The PDK used here is ASAP7 with modified .lib files: the timing, capacitance and power values were changed, while the .lef, .gds and wire RC files are unchanged. All results below are for the modified .lib, and differ from what the original PDK gives.

--- src/rtl/tnoc_port_arbiter.sv ---
// Round-robin output-port arbiter: grants one requester at a time and holds
// the grant until that requester signals release on its tail flit.
//
// state  | meaning
// IDLE   | no grant held; arbitrate among enabled requests from pointer P
// LOCKED | one grant held; waiting for i_free from the granted requester
module tnoc_port_arbiter #(
    parameter int                    REQUESTERS      = 5,
    parameter logic [REQUESTERS-1:0] AVAILABLE_PORTS = {REQUESTERS{1'b1}}
) (
    input  logic                  clk,
    input  logic                  rst_n,
    input  logic [REQUESTERS-1:0] i_request,
    input  logic [REQUESTERS-1:0] i_free,
    output logic [REQUESTERS-1:0] o_grant,
    output logic                  o_busy,
    output logic [2:0]            o_grant_index
);

    localparam logic [0:0] ST_IDLE   = 1'b0;
    localparam logic [0:0] ST_LOCKED = 1'b1;
    localparam logic [2:0] LAST_IDX  = 3'(REQUESTERS - 1);
    localparam logic [REQUESTERS-1:0] ONE_HOT_0 = {{(REQUESTERS-1){1'b0}}, 1'b1};

    logic [0:0]            state_q, state_d;
    logic [REQUESTERS-1:0] grant_q, grant_d;
    logic [2:0]            index_q, index_d;
    logic [2:0]            ptr_q, ptr_d;
    logic                  busy_q, busy_d;

    logic [REQUESTERS-1:0]   eff_req;
    logic [2*REQUESTERS-1:0] req_dbl;
    logic [2*REQUESTERS-1:0] req_rot_full;
    logic [REQUESTERS-1:0]   req_rot;
    logic [REQUESTERS-1:0]   probe;
    logic                    found;
    logic [2:0]              win_idx;
    int                      sum;
    logic                    release_hit;
    logic [2:0]              ptr_after_release;

    assign eff_req = i_request & AVAILABLE_PORTS;

    // Rotating the doubled vector puts requester P at bit 0, so the first set
    // bit found is the round-robin winner.
    assign req_dbl      = {eff_req, eff_req};
    assign req_rot_full = req_dbl >> ptr_q;
    assign req_rot      = req_rot_full[REQUESTERS-1:0];

    always_comb begin
        found   = 1'b0;
        win_idx = ptr_q;
        sum     = 0;
        probe   = '0;
        for (int k = 0; k < REQUESTERS; k++) begin
            probe = req_rot >> k;
            if (!found && probe[0]) begin
                found = 1'b1;
                sum   = int'(ptr_q) + k;
                if (sum >= REQUESTERS) begin
                    sum = sum - REQUESTERS;
                end
                win_idx = 3'(sum);
            end
        end
    end

    assign release_hit       = (state_q == ST_LOCKED) && |(i_free & grant_q);
    assign ptr_after_release = (index_q == LAST_IDX) ? 3'd0 : index_q + 3'd1;

    always_comb begin
        state_d = state_q;
        grant_d = grant_q;
        index_d = index_q;
        ptr_d   = ptr_q;
        busy_d  = busy_q;
        case (state_q)
            ST_IDLE: begin
                if (found) begin
                    state_d = ST_LOCKED;
                    grant_d = ONE_HOT_0 << win_idx;
                    index_d = win_idx;
                    busy_d  = 1'b1;
                end
            end
            ST_LOCKED: begin
                // Release wins over any same-cycle request; the freed
                // requester competes again only from the following IDLE cycle.
                if (release_hit) begin
                    state_d = ST_IDLE;
                    grant_d = '0;
                    index_d = 3'd0;
                    busy_d  = 1'b0;
                    ptr_d   = ptr_after_release;
                end
            end
            default: begin
                state_d = ST_IDLE;
                grant_d = '0;
                index_d = 3'd0;
                busy_d  = 1'b0;
            end
        endcase
    end

    always_ff @(posedge clk or negedge rst_n) begin
        if (!rst_n) begin
            state_q <= ST_IDLE;
            grant_q <= '0;
            index_q <= 3'd0;
            ptr_q   <= 3'd0;
            busy_q  <= 1'b0;
        end else begin
            state_q <= state_d;
            grant_q <= grant_d;
            index_q <= index_d;
            ptr_q   <= ptr_d;
            busy_q  <= busy_d;
        end
    end

    assign o_grant       = grant_q;
    assign o_busy        = busy_q;
    assign o_grant_index = index_q;

endmodule

--- config.mk ---
export PLATFORM = asap7
export DESIGN_NAME = tnoc_port_arbiter
export DESIGN_NICKNAME = d
export VERILOG_FILES = /design/src/rtl/tnoc_port_arbiter.sv
export SDC_FILE = /design/constraint.sdc
export NUM_CORES = 1
export LEC_CHECK = 0
export ABC_AREA = 1
export BC_NLDM_LIB_FILES = /design/modified/asap7sc7p5t_AO_RVT_FF_nldm_211120.lib /design/modified/asap7sc7p5t_INVBUF_RVT_FF_nldm_220122.lib /design/modified/asap7sc7p5t_OA_RVT_FF_nldm_211120.lib /design/modified/asap7sc7p5t_SIMPLE_RVT_FF_nldm_211120.lib /design/modified/asap7sc7p5t_SEQ_RVT_FF_nldm_220123.lib
export BUFFER_PORTS_ARGS = -buffer_cell BUFx2_ASAP7_75t_R
export CAP_MARGIN = 20
export CORE_ASPECT_RATIO = 0.5
export CORE_MARGIN = 1
export CORE_UTILIZATION = 30
export CORNER = BC
export CTS_CLUSTER_SIZE = 16
export DETAILED_ROUTE_END_ITERATION = 16
export GPL_ROUTABILITY_DRIVEN = 0
export PLACE_DENSITY = 0.57
export SYNTH_ARGS = -nofsm -noshare
export SYNTH_HDL_FRONTEND = slang
export SYNTH_SLANG_ARGS = --single-unit
--- constraint.sdc ---
# times in ps, capacitances in fF
create_clock -name clk -period 260 [get_ports clk]
set_input_delay 13 -clock clk [delete_from_list [all_inputs] [get_ports clk]]
set_output_delay 13 -clock clk [all_outputs]
set_load 1 [all_outputs]
--- asap7_excerpts/config.mk ---
# Excerpt of asap7/config.mk
# A value set with ?= is a default, which the design's own settings replace.
export DONT_USE_CELLS          = *x1p*_ASAP7* *xp*_ASAP7*
export DONT_USE_CELLS          += SDF* ICG*
export MIN_ROUTING_LAYER       ?= M2
export MIN_CLK_ROUTING_LAYER   ?= M4
export MAX_ROUTING_LAYER       ?= M7
--- asap7_excerpts/tech.lef ---
# Excerpt of asap7/lef/asap7_tech_1x_201209.lef
LAYER M2
  TYPE ROUTING ;
  DIRECTION HORIZONTAL ;
  WIDTH 0.018 ;
  PITCH 0.045 0.036 ;
END M2
LAYER M3
  TYPE ROUTING ;
  DIRECTION VERTICAL ;
  PITCH 0.036 ;
  WIDTH 0.018 ;
END M3
LAYER M4
  TYPE ROUTING ;
  DIRECTION HORIZONTAL ;
  PITCH 0.048 ;
  WIDTH 0.024 ;
END M4
LAYER M5
  TYPE ROUTING ;
  DIRECTION VERTICAL ;
  PITCH 0.048 ;
  WIDTH 0.024 ;
END M5
LAYER M6
  TYPE ROUTING ;
  DIRECTION HORIZONTAL ;
  PITCH 0.064 ;
  WIDTH 0.032 ;
END M6
LAYER M7
  TYPE ROUTING ;
  DIRECTION VERTICAL ;
  PITCH 0.064 ;
  WIDTH 0.032 ;
  TYPE ROUTING ;
  DIRECTION VERTICAL ;
END M7
# Excerpt of asap7/lef/asap7sc7p5t_28_R_1x_220121a.lef
SITE asap7sc7p5t
  CLASS CORE ;
  SIZE 0.054 BY 0.270 ;
END asap7sc7p5t
--- asap7_excerpts/setRC.tcl ---
# Excerpt of asap7/setRC.tcl
# Resistance in kohm and capacitance in fF, per um of wire. Final timing uses extracted values instead.
set_layer_rc -layer M2 -resistance 4.62311E-02 -capacitance 1.84542E-01
set_layer_rc -layer M3 -resistance 3.63251E-02 -capacitance 1.53955E-01
set_layer_rc -layer M4 -resistance 2.03083E-02 -capacitance 1.89434E-01
set_layer_rc -layer M5 -resistance 1.93005E-02 -capacitance 1.71593E-01
set_layer_rc -layer M6 -resistance 1.18619E-02 -capacitance 1.76146E-01
set_layer_rc -layer M7 -resistance 1.25311E-02 -capacitance 1.47030E-01
set_wire_rc -signal -resistance 3.23151E-02 -capacitance 1.73323E-01
set_wire_rc -clock -resistance 5.13971E-02 -capacitance 1.44549E-01
--- asap7_excerpts/modified/cells.lib ---
/* modified .lib (not the original values) */
/* An excerpt, not the whole library; the values are the modified ones that the flow read. Cells:
   for some kinds of gate, the type with the most total area after synthesis of run 1. Some cells of
   the worst setup path after synthesis of run 1 are included. Delay tables are given for some arcs
   of that path, cut to the rows and columns near its slews and loads. Further tables are examples,
   with their first few index points only. Units and nominal conditions, the same in each file, are
   given once. Everything else is left out. */
/* /design/modified/asap7sc7p5t_AO_RVT_FF_nldm_211120.lib (modified) */
library (asap7sc7p5t_AO_RVT_FF_nldm_211120) {
  delay_model : table_lookup;
  capacitive_load_unit (1,ff);
  leakage_power_unit : "1pW";
  time_unit : "1ps";
  voltage_unit : "1V";
  nom_voltage : 0.77;
  lu_table_template (delay_template_7x7_x1) {
    variable_1 : input_net_transition;
    variable_2 : total_output_net_capacitance;
  }
  cell (AO21x1_ASAP7_75t_R) {
    area : 0.08748;
    leakage_power () {
      value : 96.7778;
    }
    pin (Y) {
      direction : output;
      function : "(A1 * A2) + (B)";
      timing () {
        related_pin : "A1";
        timing_sense : positive_unate;
        timing_type : combinational;
        cell_rise (delay_template_7x7_x1) {
          index_1 ("5, 10, 20");
          index_2 ("0.72, 1.44");
          values ( \
            "14.5205, 17.1992", \
            "15.5544, 18.2375", \
            "17.2662, 19.9984" \
          );
        }
      }
    }
    pin (A1) {
      direction : input;
      capacitance : 0.923812;
    }
    pin (A2) {
      direction : input;
      capacitance : 0.944918;
    }
    pin (B) {
      direction : input;
      capacitance : 0.94535;
    }
  }
}
/* /design/modified/asap7sc7p5t_INVBUF_RVT_FF_nldm_220122.lib (modified) */
library (asap7sc7p5t_INVBUF_RVT_FF_nldm_211120) {
  lu_table_template (delay_template_7x7_x1) {
    variable_1 : input_net_transition;
    variable_2 : total_output_net_capacitance;
  }
  power_lut_template (power_template_7x7_x1) {
    variable_1 : input_transition_time;
    variable_2 : total_output_net_capacitance;
  }
  cell (BUFx2_ASAP7_75t_R) {
    area : 0.0729;
    leakage_power () {
      value : 160.91;
    }
    pin (Y) {
      direction : output;
      function : "A";
      timing () {
        related_pin : "A";
        timing_sense : positive_unate;
        timing_type : combinational;
        cell_rise (delay_template_7x7_x1) {
          index_1 ("5, 10, 20");
          index_2 ("1.44, 2.88, 5.76");
          values ( \
            "8.59811, 10.1477, 12.8954", \
            "9.63125, 11.1769, 13.9263", \
            "11.4622, 12.9981, 15.7406" \
          );
        }
      }
    }
    pin (A) {
      direction : input;
      capacitance : 0.871333;
    }
  }
  cell (INVx1_ASAP7_75t_R) {
    area : 0.04374;
    leakage_power () {
      value : 58.7092;
    }
    pin (Y) {
      direction : output;
      function : "!A";
      internal_power () {
        related_pin : "A";
        rise_power (power_template_7x7_x1) {
          index_1 ("5, 10, 20");
          index_2 ("0.72, 1.44");
          values ( \
            "0.234171, 0.241175", \
            "0.225467, 0.229682", \
            "0.228507, 0.230154" \
          );
        }
      }
    }
    pin (A) {
      direction : input;
      capacitance : 0.69739;
    }
  }
  cell (INVx4_ASAP7_75t_R) {
    area : 0.08748;
    pin (Y) {
      direction : output;
      function : "!A";
      timing () {
        related_pin : "A";
        timing_sense : negative_unate;
        timing_type : combinational;
        cell_rise (delay_template_7x7_x1) {
          index_1 ("5, 10, 20, 40");
          index_2 ("2.88, 5.76");
          values ( \
            "3.72536, 5.19737", \
            "4.77978, 6.49652", \
            "6.27536, 8.5194", \
            "8.31615, 11.2808" \
          );
        }
      }
    }
    pin (A) {
      direction : input;
      capacitance : 2.64517;
    }
  }
}
/* /design/modified/asap7sc7p5t_OA_RVT_FF_nldm_211120.lib (modified) */
library (asap7sc7p5t_OA_RVT_FF_nldm_211120) {
  lu_table_template (delay_template_7x7_x1) {
    variable_1 : input_net_transition;
    variable_2 : total_output_net_capacitance;
  }
  power_lut_template (power_template_7x7_x1) {
    variable_1 : input_transition_time;
    variable_2 : total_output_net_capacitance;
  }
  cell (OAI21x1_ASAP7_75t_R) {
    area : 0.11664;
    leakage_power () {
      value : 214.285;
    }
    pin (Y) {
      direction : output;
      function : "(!A1 * !A2) + (!B)";
      timing () {
        related_pin : "A2";
        timing_sense : negative_unate;
        timing_type : combinational;
        cell_fall (delay_template_7x7_x1) {
          index_1 ("5, 10");
          index_2 ("5.76, 11.52");
          values ( \
            "14.6619, 24.9902", \
            "15.5963, 25.9156" \
          );
        }
      }
      internal_power () {
        related_pin : "B";
        when : "(!A1 * A2)";
        rise_power (power_template_7x7_x1) {
          index_1 ("5, 10");
          index_2 ("0.72, 1.44, 2.88");
          values ( \
            "0.901145, 0.91857, 0.942805", \
            "0.880269, 0.890784, 0.913" \
          );
        }
      }
    }
    pin (A1) {
      direction : input;
      capacitance : 1.47466;
    }
    pin (A2) {
      direction : input;
      capacitance : 1.28391;
    }
    pin (B) {
      direction : input;
      capacitance : 1.64088;
    }
  }
}
/* /design/modified/asap7sc7p5t_SIMPLE_RVT_FF_nldm_211120.lib (modified) */
library (asap7sc7p5t_SIMPLE_RVT_FF_nldm_250407) {
  lu_table_template (delay_template_7x7) {
    variable_1 : input_net_transition;
    variable_2 : total_output_net_capacitance;
  }
  cell (AND2x2_ASAP7_75t_R) {
    area : 0.08748;
    cell_leakage_power : 184.607;
    leakage_power () {
      value : 184.607;
    }
    pin (Y) {
      direction : output;
      function : "(A * B)";
      timing () {
        related_pin : "A";
        timing_sense : positive_unate;
        timing_type : combinational;
        cell_rise (delay_template_7x7) {
          index_1 ("5, 10");
          index_2 ("1.44, 2.88");
          values ( \
            "15.686, 18.3719", \
            "16.733, 19.4163" \
          );
        }
      }
    }
    pin (A) {
      direction : input;
      capacitance : 0.63339;
    }
    pin (B) {
      direction : input;
      capacitance : 0.646252;
    }
  }
  cell (NAND2x1_ASAP7_75t_R) {
    area : 0.08748;
    cell_leakage_power : 89.0878;
    leakage_power () {
      value : 89.0878;
    }
    pin (Y) {
      direction : output;
      function : "(!A) + (!B)";
    }
    pin (A) {
      direction : input;
      capacitance : 1.41346;
    }
    pin (B) {
      direction : input;
      capacitance : 1.41552;
    }
  }
  cell (NAND2x2_ASAP7_75t_R) {
    area : 0.1458;
    pin (Y) {
      direction : output;
      function : "(!A) + (!B)";
      timing () {
        related_pin : "A";
        timing_sense : negative_unate;
        timing_type : combinational;
        cell_fall (delay_template_7x7) {
          index_1 ("10, 20, 40");
          index_2 ("2.88, 5.76, 11.52");
          values ( \
            "8.89136, 12.1646, 18.5771", \
            "10.3558, 14.0833, 20.742", \
            "12.3439, 16.8224, 24.4237" \
          );
        }
      }
      timing () {
        related_pin : "B";
        timing_sense : negative_unate;
        timing_type : combinational;
        cell_rise (delay_template_7x7) {
          index_1 ("40, 80");
          index_2 ("2.88, 5.76, 11.52, 23.04");
          values ( \
            "18.6423, 25.0136, 34.9939, 51.8445", \
            "25.2861, 33.6518, 46.7671, 66.8716" \
          );
        }
      }
    }
    pin (A) {
      direction : input;
      capacitance : 2.74981;
    }
    pin (B) {
      direction : input;
      capacitance : 2.91051;
    }
  }
  cell (NOR2x1_ASAP7_75t_R) {
    area : 0.08748;
    cell_leakage_power : 93.5807;
    leakage_power () {
      value : 93.5807;
    }
    pin (Y) {
      direction : output;
      function : "(!A * !B)";
      timing () {
        related_pin : "A";
        timing_sense : negative_unate;
        timing_type : combinational;
        cell_fall (delay_template_7x7) {
          index_1 ("20, 40");
          index_2 ("2.88, 5.76, 11.52");
          values ( \
            "17.3904, 24.4187, 38.2415", \
            "22.502, 30.8665, 44.9196" \
          );
        }
      }
    }
    pin (A) {
      direction : input;
      capacitance : 1.37269;
    }
    pin (B) {
      direction : input;
      capacitance : 1.39128;
    }
  }
  cell (OR2x2_ASAP7_75t_R) {
    area : 0.08748;
    cell_leakage_power : 117.479;
    leakage_power () {
      value : 117.479;
    }
    pin (Y) {
      direction : output;
      function : "(A) + (B)";
      timing () {
        related_pin : "A";
        timing_sense : positive_unate;
        timing_type : combinational;
        cell_fall (delay_template_7x7) {
          index_1 ("20, 40");
          index_2 ("2.88, 5.76, 11.52");
          values ( \
            "16.4229, 19.4131, 24.6948", \
            "18.9937, 22.0656, 27.4039" \
          );
        }
      }
    }
    pin (A) {
      direction : input;
      capacitance : 0.700425;
    }
    pin (B) {
      direction : input;
      capacitance : 0.697891;
    }
  }
  cell (TIEHIx1_ASAP7_75t_R) {
    area : 0.04374;
    cell_leakage_power : 1.53943;
    leakage_power () {
      value : 1.53943;
    }
    pin (H) {
      direction : output;
      function : "1";
    }
  }
  cell (XNOR2x2_ASAP7_75t_R) {
    area : 0.16038;
    cell_leakage_power : 361.214;
    leakage_power () {
      value : 361.214;
    }
    pin (Y) {
      direction : output;
      function : "(A * B) + (!A * !B)";
      timing () {
        related_pin : "A";
        timing_sense : non_unate;
        timing_type : combinational;
        cell_rise (delay_template_7x7) {
          index_1 ("5, 10");
          index_2 ("1.44, 2.88");
          values ( \
            "13.4779, 14.9518", \
            "14.229, 15.7063" \
          );
        }
      }
    }
    pin (A) {
      direction : input;
      capacitance : 1.63418;
    }
    pin (B) {
      direction : input;
      capacitance : 1.53165;
    }
  }
}
/* /design/modified/asap7sc7p5t_SEQ_RVT_FF_nldm_220123.lib (modified) */
library (asap7sc7p5t_SEQ_RVT_FF_nldm_220123) {
  lu_table_template (delay_template_7x7) {
    variable_1 : input_net_transition;
    variable_2 : total_output_net_capacitance;
  }
  power_lut_template (passive_power_template_7x1) {
    variable_1 : input_transition_time;
  }
  cell (DFFASRHQNx1_ASAP7_75t_R) {
    area : 0.37908;
    leakage_power () {
      value : 326.047;
    }
    pin (QN) {
      direction : output;
      function : "IQN";
      timing () {
        related_pin : "CLK";
        timing_sense : non_unate;
        timing_type : rising_edge;
        cell_rise (delay_template_7x7) {
          index_1 ("5, 10");
          index_2 ("5.76, 11.52");
          values ( \
            "35.2695, 45.6412", \
            "36.2309, 46.6259" \
          );
        }
      }
    }
    pin (CLK) {
      direction : input;
      capacitance : 0.749696;
      internal_power () {
        when : "(!D * !RESETN * !SETN * !QN)";
        rise_power (passive_power_template_7x1) {
          index_1 ("5, 10, 20");
          values ( \
            "0.36795, 0.362626, 0.357469" \
          );
        }
      }
    }
    pin (D) {
      direction : input;
      capacitance : 0.928909;
    }
    pin (RESETN) {
      direction : input;
      capacitance : 1.19633;
    }
    pin (SETN) {
      direction : input;
      capacitance : 1.73505;
    }
    ff (IQN,IQNN) {
      clear : "!SETN";
      clocked_on : "CLK";
      next_state : "!D";
      preset : "!RESETN";
    }
  }
}
Results with the modified .lib:
Word-level counts from Yosys, hierarchy flattened. Cells that the tools add are included.

Register bits after elaboration: 13. Latch bits: 0. Bits in writable memories: 0. ROM bits: 0. Input port bits: 12. Output and inout bits: 9. Logic and storage cells: 67. Memories: 0.

Add/subtract/negate cells: 10. $mul: 0. Divide/modulo/power cells: 0. $lt $le $gt $ge: 5. Equal/unequal tests: 3. Shift-type cells: 2. Muxes and demuxes: 28. Bitwise gates (word level): 2. Reduce and logical (&&, ||, !) cells: 12.

Operator list (count): 3-bit 2-to-1 mux (13); 4-bit by 3-bit greater-or-equal comparator with 1-bit output, second input constant (4); 3-bit subtractor, second input constant (5); 5-bit 2-to-1 mux (2); 5-bit case mux with 2 select lines (1); 10-bit by 3-bit right shift with 5-bit output (1); 1-bit 2-to-1 mux (9); 3-bit by 2-bit adder with 4-bit output, second input constant (2); 3-bit case mux with 2 select lines (1); 5-bit bitwise AND (1); 1-bit logical AND (5); 5-bit OR reduction (1); 1-bit by 3-bit left shift with 5-bit output, first input constant (1); 3-bit by 1-bit adder with 4-bit output, second input constant (1); 3-bit by 3-bit adder with 4-bit output, second input constant (1); 1-bit logical NOT (4); 1-bit case mux with 2 select lines (2); 2-bit AND reduction (2); 3-bit by 1-bit adder with 3-bit output, second input constant (1); 3-bit == test, second input constant (1); 3-bit greater-or-equal comparator, second input constant (1); 2-bit by 1-bit inequality test with 1-bit output, second input constant (1); 2-bit inequality test, second input constant (1); 1-bit NOT (1).

Longest topological paths before layout. Gate-level depths: netlist of run 1.

Word-level depth: 17. Depth in mapped cells: 17. Mapped depth without buffers: 16.

Least setup slack after synthesis of run 1. No wires, ideal clock.

Path kind: register -> register. Start: reg ptr_q[0]. End: reg grant_q[1], in the netlist o_grant[1]. Library setup time: 3.7 ps. Arrival: 247.7 ps. Required time: 256.3 ps. Path slack: 8.5 ps. Cell stages (with the launch flop): 13. Buffers on the path: 0. Clock period less this slack: 251.5 ps. Cell sequence: DFFASRHQNx1 NOR2x1 OAI21x1 INVx1 OAI21x1 NAND2x2 OR2x2 OR4x2 INVx4 OAI21x1 NAND2x2 OR2x2 OAI21x1.

Cells in the longest elaborated chain, start to end: 17. Elaborated cells on any way between the ends: 43. Classes of those cells: add/sub (9); order compare (5); eq/ne (1); shift (2); mux (17); reduce/logical (9).

Ends and longest elaborated chain: start, declared (line 28) `logic [2:0] ptr_q, ptr_d;`; start signal, assigned (line 117) `ptr_q <= ptr_d;`; parallel branches: the longest is 17 deep, another holds 3-bit by 1-bit adder with 4-bit output; end signal, assigned (line 115) `grant_q <= grant_d;`; end, declared (line 26) `logic [REQUESTERS-1:0] grant_q, grant_d;`.

Parallel ways; which one is timed is not known. The select of a mux whose other input is x is not followed. A chain may end at the register's enable or synchronous reset.

Final worst setup path of run 1.
Start: reg ptr_q[0]. End: reg grant_q[0], in the netlist o_grant[0].

Same word-level chain as after synthesis.

The excerpt's cells in the synthesized netlist of run 1.
Cells by type: OAI21x1 (count 47, total area 5.482 sq um); DFFASRHQNx1 (count 13, total area 4.928 sq um); INVx1 (count 43, total area 1.881 sq um); NOR2x1 (count 16, total area 1.400 sq um); NAND2x1 (count 15, total area 1.312 sq um); AO21x1 (count 13, total area 1.137 sq um); OR2x2 (count 9, total area 0.787 sq um); AND2x2 (count 6, total area 0.525 sq um); BUFx2 (count 4, total area 0.292 sq um); NAND2x2 (count 2, total area 0.292 sq um); XNOR2x2 (count 1, total area 0.160 sq um); INVx4 (count 1, total area 0.087 sq um); TIEHIx1 (count 1, total area 0.044 sq um); types not in the excerpt (16) (count 31, total area 3.660 sq um); total (count 202, total area 21.987 sq um).

Slew, load and delay along the worst setup path after synthesis of run 1. No wires, ideal clock.

Path kind: register -> register. Launch clock arrival: 0.0 ps.

Arcs: DFFASRHQNx1 (pins CLK->QN, edge in and out rise->rise, slew at the input 0.0 ps, fanout 6, load 8.42 fF, cell delay 39.1 ps); NOR2x1 (pins A->Y, edge in and out rise->fall, slew at the input 37.1 ps, fanout 2, load 2.92 fF, cell delay 21.9 ps); OAI21x1 (pins A1->Y, edge in and out fall->rise, slew at the input 25.6 ps, fanout 2, load 1.33 fF, cell delay 13.3 ps); INVx1 (pins A->Y, edge in and out rise->fall, slew at the input 16.1 ps, fanout 1, load 1.46 fF, cell delay 7.0 ps); OAI21x1 (pins A1->Y, edge in and out fall->rise, slew at the input 8.4 ps, fanout 3, load 5.64 fF, cell delay 19.2 ps); NAND2x2 (pins A->Y, edge in and out rise->fall, slew at the input 34.1 ps, fanout 9, load 8.45 fF, cell delay 19.4 ps); OR2x2 (pins A->Y, edge in and out fall->fall, slew at the input 27.4 ps, fanout 3, load 2.95 fF, cell delay 17.4 ps); OR4x2 (pins A->Y, edge in and out fall->fall, slew at the input 8.8 ps, fanout 4, load 6.67 fF, cell delay 28.2 ps); INVx4 (pins A->Y, edge in and out fall->rise, slew at the input 18.6 ps, fanout 3, load 4.11 fF, cell delay 7.0 ps); OAI21x1 (pins A2->Y, edge in and out rise->fall, slew at the input 8.3 ps, fanout 7, load 9.82 fF, cell delay 22.6 ps); NAND2x2 (pins B->Y, edge in and out fall->rise, slew at the input 43.6 ps, fanout 8, load 8.33 fF, cell delay 30.4 ps); OR2x2 (pins B->Y, edge in and out rise->rise, slew at the input 38.0 ps, fanout 1, load 1.64 fF, cell delay 15.8 ps); OAI21x1 (pins B->Y, edge in and out rise->fall, slew at the input 6.8 ps, fanout 1, load 0.92 fF, cell delay 6.6 ps).

Arrival: 247.7 ps. Required time: 256.3 ps. Path slack: 8.5 ps.

Results with the modified .lib:
==> run_results.csv, run 1 <==
group,metric,value,unit
yosys,synth_cells,202,
yosys,seq_area_frac_synth,22.4,%
yosys,yosysTopAreaCell,"OAI21x1",
placed_design,io_buffers,20,
yosys,syn_area,22.0,um^2
clocking,cts_resized,0,
worst_setup_path,path_buf_inv,3,
floorplan,boundaryPins,21,
sta,period_share,95.1,%
finish,finalNetCount,251,
worst_setup_path,path_class,"register to register",
min_path,hp-class,"primary input to asynchronous set/reset pin",
global_routing,grt_overflow,0,
floorplan,die-area,114,um^2
sta,skew,1.63,ps
route,wl_m3,198,um
finish,n_fill_cell,370,
global_routing,grt_max_degree,17,
yosys,ys_types,29,
status,outcome,"finished, final reports clean",
global_routing,grt_pass1_wl,694,um
yosys,ys_top_cells_by_area,"OAI21x1 (25%), DFFASRHQNx1 (22%), INVx1 (8.6%)",
clocking,root_buffer,"BUFx4",
worst_setup_path,arrival,270,ps
clocking,cts.path.max_buffers,2,
sta,slew_viol_final,0,
sta,max_slew_margin,84.7,%
finish,drive_gt1_share,27.3,%
worst_setup_path,reg2reg_depth,13,
route,ant_nets,0,
worst_setup_path,startpoint_type,"register",
route,num_vias,1659,
finish,syn_to_final_growth,15.8,%
clocking,clock-sinks,13,
route,vias_per_cell,5.88,
global_routing,track_usage,4.65,%
sta,hold_viol,0,
placed_design,dp.final_hpwl,349,um
clocking,clk_pin_slew,10,ps
worst_setup_path,worstPathMaxFanout,15,
route,drtIter0Drc,32,
floorplan,num_rows,22,
worst_setup_path,crit_chain,"BUFx6f > AND2x2 > OAI21x1 > INVx2 > OAI21x1 > OAI21x1 > OR2x2 > OR4x2 > INVx4 > OAI21x1 > NAND2x2 > OR2x2 > OAI21x1",
clocking,postCtsSetupBuffers,0,
floorplan,fp.dieH,8.05,um
floorplan,die_w,14.1,um
sta,tns,0,ps
worst_setup_path,cp.depth,13,
clocking,numCtsBuffers,3,
yosys,ys_seq_elements,13,
clocking,cts_tree,"built",
route,wl_per_cell,1.44,um
sta,fin_crit,247,ps
route,drt_first_pass_iters,2,
route,routed-wl-m4,21,um
yosys,yosys_warnings,1,
route,routed_wl,406,um
worst_setup_path,slowest_stage,"NAND2x2",
floorplan,core_area,71.5,um^2
finish,seqCellArea,4.93,um^2
worst_setup_path,slowest_delay,30,ps
yosys,synth_top_area_share,24.9,%
floorplan,start_util,30.7,%
finish,diodes,0,
sta,setup_viol,0,
run,max_cap_viol_count,0,
global_routing,grt_pass1_vias,1633,
worst_setup_path,cp_common_cell,"OAI21x1",
sta,worst_pin_slew,49.1,ps
sta,fmax,4040,MHz
sta,rsz0062_at_grt,"false",
route,wl_m2,168,um
finish,multi_input_area,14.0,um^2
worst_setup_path,crit_family,"simple AND/OR/NAND/NOR gates",
worst_setup_path,cp.required,282,ps
clocking,htree_levels,1,
clocking,clock_latency,26,ps
yosys,avgSynthCellArea,0.109,um^2
worst_setup_path,crit_path_end_kind,"register",
route,drcViolationCount,0,
clocking,hold_buffers,1,
## cells in the mapped netlist, drive strengths merged
cell type / number
OAI21: 47
XNOR2: 1
OA211: 1
DFFASRHQN: 13
AND2: 7
OA21: 3
OR4: 5
OR2: 11
TIEHI: 1
OR3: 2
OR5: 1
BUF: 7
NOR2: 20
AO21: 13
INV: 48
NAND2: 17
OAI22: 2
AO22: 2
AOI211: 1
## cell families after synthesis
| group | share of synthesized area, % |
|---|---|
| buffers and inverters | 13.6 |
| other | 0.199 |
| flip-flops | 22.4 |
| AND/OR/NAND/NOR | 27.7 |
| AO/OA/AOI/OAI | 35.3 |
| XOR/XNOR | 0.729 |
## routing by layer
metal	GRT usage, %	up-vias	share of wire [%]
M5	1.75	0	4.4
M1	-	698	-
M3	9.29	50	49
M2	10.1	894	41
M4	1.49	17	5.2
M7	0	-	0
M6	0	0	0
## worst reg2reg max path, stage by stage (launching register included)
cell	delay (ps)
DFFASRHQNx1	28
BUFx6f	15
AND2x2	25
OAI21x1	14
INVx2	8
OAI21x1	10
OAI21x1	15
OR2x2	18
OR4x2	28
INVx4	8
OAI21x1	20
NAND2x2	31
OR2x2	17
OAI21x1	7
## flip-flops by register name, summed over array words and instances (netlist names)
signal,cells
state_q,1
o_grant,5
o_busy,1
ptr_q,3
o_grant_index,3
## layout make-up
cell class	instances	area share [%]
tie	13	2.23
sequential	13	19.3
clock inverter	1	0.172
multi-input combinational	133	55.1
tap	44	5.04
clock buffer	3	1.20
timing repair buffer	27	8.30
inverter	48	8.64
## cell usage in the layout, fill, tap and decap left out
| cell | instances |
|---|---|
| AND2x2 | 6 |
| AND2x4 | 1 |
| AO21x1 | 13 |
| AO22x1 | 2 |
| AOI211x1 | 1 |
| BUFx2 | 21 |
| BUFx3 | 5 |
| BUFx4 | 3 |
| BUFx6f | 1 |
| DFFASRHQNx1 | 13 |
| INVx1 | 44 |
| INVx2 | 4 |
| INVx4 | 1 |
| NAND2x1 | 15 |
| NAND2x2 | 2 |
| NOR2x1 | 16 |
| NOR2x2 | 4 |
| OA211x2 | 1 |
| OA21x2 | 3 |
| OAI21x1 | 47 |
| OAI22x1 | 2 |
| OR2x2 | 9 |
| OR2x4 | 2 |
| OR3x1 | 2 |
| OR4x1 | 4 |
| OR4x2 | 1 |
| OR5x1 | 1 |
| TIEHIx1 | 13 |
| XNOR2x2 | 1 |
## path summary, 6_finish.rpt
kind	slack, ps	startpoint	end
min in group clk	28	o_grant[4]	o_grant[4]
hold reg to reg	28	o_grant[4]	o_grant[4]
max in group asynchronous	250	rst_n	o_grant[0]
hold / removal	2	rst_n	ptr_q[0]
setup / recovery	13	ptr_q[0]	o_grant[0]
setup reg to reg	13	ptr_q[0]	o_grant[0]
## metrics by stage
step | setup WS, ps | cells | hold WS [ps] | util, % | cell area, um^2
4_1_cts | 14.5 | 282 | 2.08 | 35.6 | 25.5
5_1_grt | 3.53 | 282 | 2.48 | 35.6 | 25.5
2_1_floorplan | 8.53 | 214 | 2.35 | - | 22.5
6_report | 12.8 | 282 | 1.59 | 35.6 | 25.5
3_3_place_gp | 18.4 | 277 | 21.2 | 35.0 | 25.0
3_5_place_dp | 16.0 | 277 | 21.5 | 35.0 | 25.0
Power of run 1 is not shown: default switching activity piles up to over one toggle a cycle in this logic, so the estimate is an artifact.
==> inputs of run 2 (changes only) <==
==> constraint.sdc (replaced) <==
# times in ps, capacitances in fF
create_clock -name clk -period 215 [get_ports clk]
set_input_delay 10.75 -clock clk [delete_from_list [all_inputs] [get_ports clk]]
set_output_delay 10.75 -clock clk [all_outputs]
set_load 1 [all_outputs]
Results with the modified .lib:
==> run 2 against run 1 <==
  * The run now ends with negative setup slack unresolved
  * Die area unchanged
  * Routed wire length grew 14%
  * Clock skew fell by 0.52 ps
  * Maximum frequency increased by 10%
  * Largest cell class unchanged
  * Highest routed layer unchanged
==> run_results.csv, run 2 (same netlist as run 1, synthesis figures left out) <==
group,metric,value,unit
finish,multi_input_area,14.3,um^2
clocking,cts_tree,"built",
worst_setup_path,path_class,"register to register",
placed_design,dp_slack,-11.6,ps
sta,setup_viol,9,
route,drcViolationCount,0,
floorplan,die-area,114,um^2
finish,layout_common_cells,"OAI21x1 (47), INVx1 (41), BUFx3 (41)",
sta,slew_viol_final,0,
route,drtIter0Drc,6,
clocking,clk_pin_slew,10,ps
min_path,hp-class,"primary input to asynchronous set/reset pin",
run,max_cap_viol_count,0,
global_routing,grtUsagem2,11.5,%
global_routing,busiest_layer,"M2",
worst_setup_path,crit_chain,"BUFx6f > BUFx3 > NOR2x2 > OAI21x1 > INVx2 > OAI21x1 > NAND2x2 > BUFx3 > OR4x1 > BUFx3 > OA21x2 > INVx2 > OAI21x1 > OR2x2 > OAI21x1",
floorplan,num_rows,22,
finish,seqCellArea,4.93,um^2
status,violations,"negative setup slack",
floorplan,die_w,14.1,um
route,num_vias,1854,
global_routing,grt_max_degree,17,
finish,drive_gt1_share,39.4,%
finish,finalNetCount,292,
global_routing,m3_usage,10.8,%
status,outcome,"complete, but fails checks",
sta,finalWorstSetupSlack,-9.23,ps
placed_design,dp.final_hpwl,379,um
sta,period_share,104,%
route,ant_nets,0,
finish,final_common_cell,"OAI21x1",
sta,fin_crit,224,ps
clocking,clock-sinks,13,
global_routing,grt_overflow,0,
sta,worst_pin_slew,40.6,ps
global_routing,grt_pass1_vias,1763,
route,vias_per_cell,5.74,
clocking,clock_latency,26,ps
sta,hold_viol,0,
clocking,cts.path.max_buffers,2,
placed_design,io_buffers,20,
finish,n_fill_cell,372,
global_routing,grt_pass1_wl,770,um
clocking,numCtsBuffers,3,
global_routing,track_usage,5.25,%
floorplan,core_area,71.5,um^2
finish,syn_to_final_growth,34.1,%
sta,holdWs,3.40,ps
clocking,htree_levels,1,
route,wl_per_cell,1.43,um
route,routed_wl,461,um
sta,rsz0062_at_grt,"true",
global_routing,use_m4,1.38,%
worst_setup_path,slowest_stage,"DFFASRHQNx1",
floorplan,start_util,30.7,%
worst_setup_path,worstPathMaxFanout,10,
sta,max_slew_margin,87.3,%
sta,fmax,4460,MHz
worst_setup_path,cp_common_cell,"OAI21x1",
worst_setup_path,startpoint_type,"register",
worst_setup_path,crit_path_end_kind,"register",
finish,final_util,41.2,%
worst_setup_path,arrival,241,ps
sta,skew,1.11,ps
floorplan,fp.dieH,8.05,um
finish,diodes,0,
finish,largest_reg_flops,5,
worst_setup_path,cp.required,232,ps
route,drt_first_pass_iters,3,
floorplan,boundaryPins,21,
worst_setup_path,slowest_delay,28,ps
clocking,root_buffer,"BUFx4",
-- run 2: final cells by class --
| type | count | share of cell area (%) |
|---|---|---|
| Inverter | 48 | 7.62 |
| Multi-Input combinational cell | 133 | 48.4 |
| Timing Repair Buffer | 68 | 19.8 |
| Tie cell | 13 | 1.93 |
| Sequential cell | 13 | 16.7 |
| Tap cell | 44 | 4.35 |
| Clock inverter | 1 | 0.148 |
| Clock buffer | 3 | 1.04 |
-- run 2: through the flow --
step / setup TNS, ps / cell area [um^2] / std cells
after global routing: -109 / 29.5 / 323
after CTS: -57.0 / 29.0 / 320
after detailed placement: -77.3 / 28.0 / 309
after floorplan: -260 / 22.5 / 214
final: -43.4 / 29.5 / 323
after global placement: -62.2 / 28.0 / 309
-- run 2: routing by layer --
metal	routed length, um	part of all wire [%]
M2	182	39
M3	230	50
M4	33	7.2
M5	15	3.3
M6	0	0
M7	0	0
-- run 2: final timing paths --
kind	to	startpoint	slack [ps]	cells past startpoint
max	o_grant[2]	ptr_q[0]	-9	15
min	o_grant_index[2]	rst_n	3	3
max reg2reg	o_grant[2]	ptr_q[0]	-9	15
min reg2reg	o_grant[4]	o_grant[4]	27	1
max in group asynchronous	state_q	rst_n	186	4
min in group clk	o_grant[4]	o_grant[4]	27	1
-- run 2: repair_timing --
item                                   4_1_cts  5_1_grt
cloned                                       0        0
hold buffers                                 3        0
pin swaps                                    5       11
resized for setup                            4        5
endpoints found under the hold margin       13        0
setup endpoints to repair                    9        9
setup buffers                                4        3
-- run 2: critical path: cells and delay by family (launching register included) --
family,cells,cell delay [ps]
AO/OA/AOI/OAI,5,60
flip-flops,1,28
buffers and inverters,6,59
AND/OR/NAND/NOR,4,64
Power of run 2 is left out for the same reason.
==> inputs of run 3 (changes only) <==
--- a/config.mk
+++ b/config.mk
@@ -11,12 +11,12 @@
 export CAP_MARGIN = 20
 export CORE_ASPECT_RATIO = 0.5
 export CORE_MARGIN = 1
-export CORE_UTILIZATION = 30
+export CORE_UTILIZATION = 24
 export CORNER = BC
 export CTS_CLUSTER_SIZE = 16
 export DETAILED_ROUTE_END_ITERATION = 16
 export GPL_ROUTABILITY_DRIVEN = 0
-export PLACE_DENSITY = 0.57
+export PLACE_DENSITY = 0.5
 export SYNTH_ARGS = -nofsm -noshare
 export SYNTH_HDL_FRONTEND = slang
 export SYNTH_SLANG_ARGS = --single-unit
Results with the modified .lib:
==> run 3 against run 2 <==
  * The run still ends with negative setup slack unresolved
  * Non-clock buffer count shrank 3
  * Clock skew is 0.67 ps higher
  * Routed wire length decreased by 0.22%
  * Setup slack improved by 0.74 ps
  * Sequential share of layout area up 0.15 points
  * Clock-buffer cell count stayed put
  * Flip-flop and latch count unchanged
  * Critical path depth is 1 lower
  * Die area grew 20%
  * Largest cell class unchanged
==> run_results.csv, run 3 (same netlist as run 1, synthesis figures left out) <==
group,metric,value,unit
status,outcome,"complete, but fails checks",
status,violations,"negative setup slack",
worst_setup_path,arrival,241,ps
finish,finalNetCount,289,
finish,diodes,0,
finish,final_cell_area,29.2,um^2
worst_setup_path,crit_chain,"BUFx3 > BUFx3 > NOR2x2 > OAI21x1 > INVx2 > OAI21x1 > NAND2x2 > OR2x2 > OR4x2 > INVx4 > OAI21x1 > BUFx3 > OR2x4 > OAI21x1",
floorplan,fp.dieH,8.77,um
clocking,root_buffer,"BUFx4",
finish,final_common_cell,"OAI21x1",
worst_setup_path,worstPathMaxFanout,5,
route,routed-wl-m4,22,um
sta,rsz0062_at_grt,"true",
finish,largest_reg_flops,5,
finish,final_util,33.4,%
sta,fin_crit,223,ps
clocking,htree_levels,1,
clocking,clk_pin_slew,10,ps
floorplan,start_util,25.1,%
sta,skew,1.78,ps
sta,period_share,104,%
global_routing,grt_pass1_wl,792,um
sta,hold_viol,0,
floorplan,boundaryPins,21,
finish,layout_common_cells,"OAI21x1 (47), INVx1 (41), BUFx3 (37)",
clocking,numCtsBuffers,3,
finish,syn_to_final_growth,32.9,%
worst_setup_path,cp.required,232,ps
placed_design,io_buffers,20,
route,routed_wl,460,um
clocking,cts.path.max_buffers,2,
route,drt_first_pass_iters,3,
route,num_vias,1848,
route,wl_m3,227,um
clocking,clock_latency,26,ps
placed_design,dp.final_hpwl,385,um
finish,finalNonFillerCells,324,
route,vias_per_cell,5.70,
sta,slew_viol_final,0,
worst_setup_path,startpoint_type,"register",
global_routing,grt_overflow,0,
worst_setup_path,cp_common_cell,"OAI21x1",
global_routing,track_usage,4.31,%
worst_setup_path,path_class,"register to register",
clocking,clock-sinks,13,
placed_design,placed_cells,310,
worst_setup_path,slowest_delay,31,ps
sta,max_slew_margin,88.2,%
global_routing,grt_max_degree,17,
worst_setup_path,slowest_stage,"DFFASRHQNx1",
clocking,cts_tree,"built",
sta,fmax,4470,MHz
sta,setup_viol,9,
worst_setup_path,crit_path_end_kind,"register",
floorplan,num_rows,24,
min_path,hp-class,"primary input to asynchronous set/reset pin",
floorplan,die_w,15.5,um
floorplan,core_area,87.5,um^2
finish,drive_gt1_share,38.4,%
route,drcViolationCount,0,
floorplan,die-area,136,um^2
sta,finalWorstSetupSlack,-8.48,ps
route,ant_nets,0,
run,max_cap_viol_count,0,
sta,worst_pin_slew,37.8,ps
route,drtIter0Drc,17,
placed_design,postPlaceCellArea,27.8,um^2
route,wl_per_cell,1.42,um
route,wl_m2,199,um
global_routing,grt_pass1_vias,1846,
==> run 3: cell types whose count changed in the layout (fill, tap and decap cells not counted) <==
cell    previous run  this run
AND2x4             3         2
BUFx3             41        37
NOR2x2             5         4
OR2x6              1         0
BUFx6f             4         5
AND2x2             4         5
NOR2x1            15        16
OR2x4              1         2
==> run 3: routing by layer <==
layer,vias up,share of wire [%],track usage [%]
M1,774,-,-
M2,996,43,9.76
M3,63,49,9.03
M4,15,4.8,1.15
M5,0,2.4,0.715
M6,0,0,0
M7,-,0,0
==> run 3: worst max-delay path, delay by kind of cell, from the launching register on <==
kind	cells	cell delay [ps]
buf+inv	5	51
flops	1	31
simple gates	5	80
compound gates	4	50
==> run 3: what timing repair did <==
item,in CTS,in global routing
pin swaps,11,7
setup buffers,6,0
gates resized for setup,5,0
endpoints found under the hold margin,13,0
endpoints found under the setup margin,9,9
cloned,1,0
hold buffers,3,0
==> run 3: final timing paths <==
check | slack, ps | start | endpoint | depth (start not counted)
worst max-delay path | -8 | ptr_q[0] | o_grant[3] | 14
worst min-delay path | 5 | rst_n | ptr_q[2] | 3
worst max register to register | -8 | ptr_q[0] | o_grant[3] | 14
worst min register to register | 28 | o_grant[4] | o_grant[4] | 1
max in group asynchronous | 186 | rst_n | ptr_q[0] | 4
min in group clk | 28 | o_grant[4] | o_grant[4] | 1
==> run 3: through the flow <==
| stage | setup TNS [ps] | setup WS [ps] | hold slack, ps |
|---|---|---|---|
| global route | -132 | -17.1 | 5.86 |
| CTS | -57.2 | -8.29 | 5.16 |
| finish | -54.0 | -8.48 | 4.79 |
| global placement | -51.2 | -8.52 | 18.7 |
| floorplan | -260 | -35.7 | 0.101 |
| detailed placement | -55.9 | -8.79 | 18.9 |
==> run 3: area by class of cell <==
class,instances,area (um^2)
fill,428,58.3
multi-input combinational,133,14.1
timing repair buffer,65,5.64
sequential,13,4.93
inverter,48,2.25
tap,48,1.40
tie,13,0.569
clock buffer,3,0.306
clock inverter,1,0.0437
Power of run 3 is left out for the same reason.
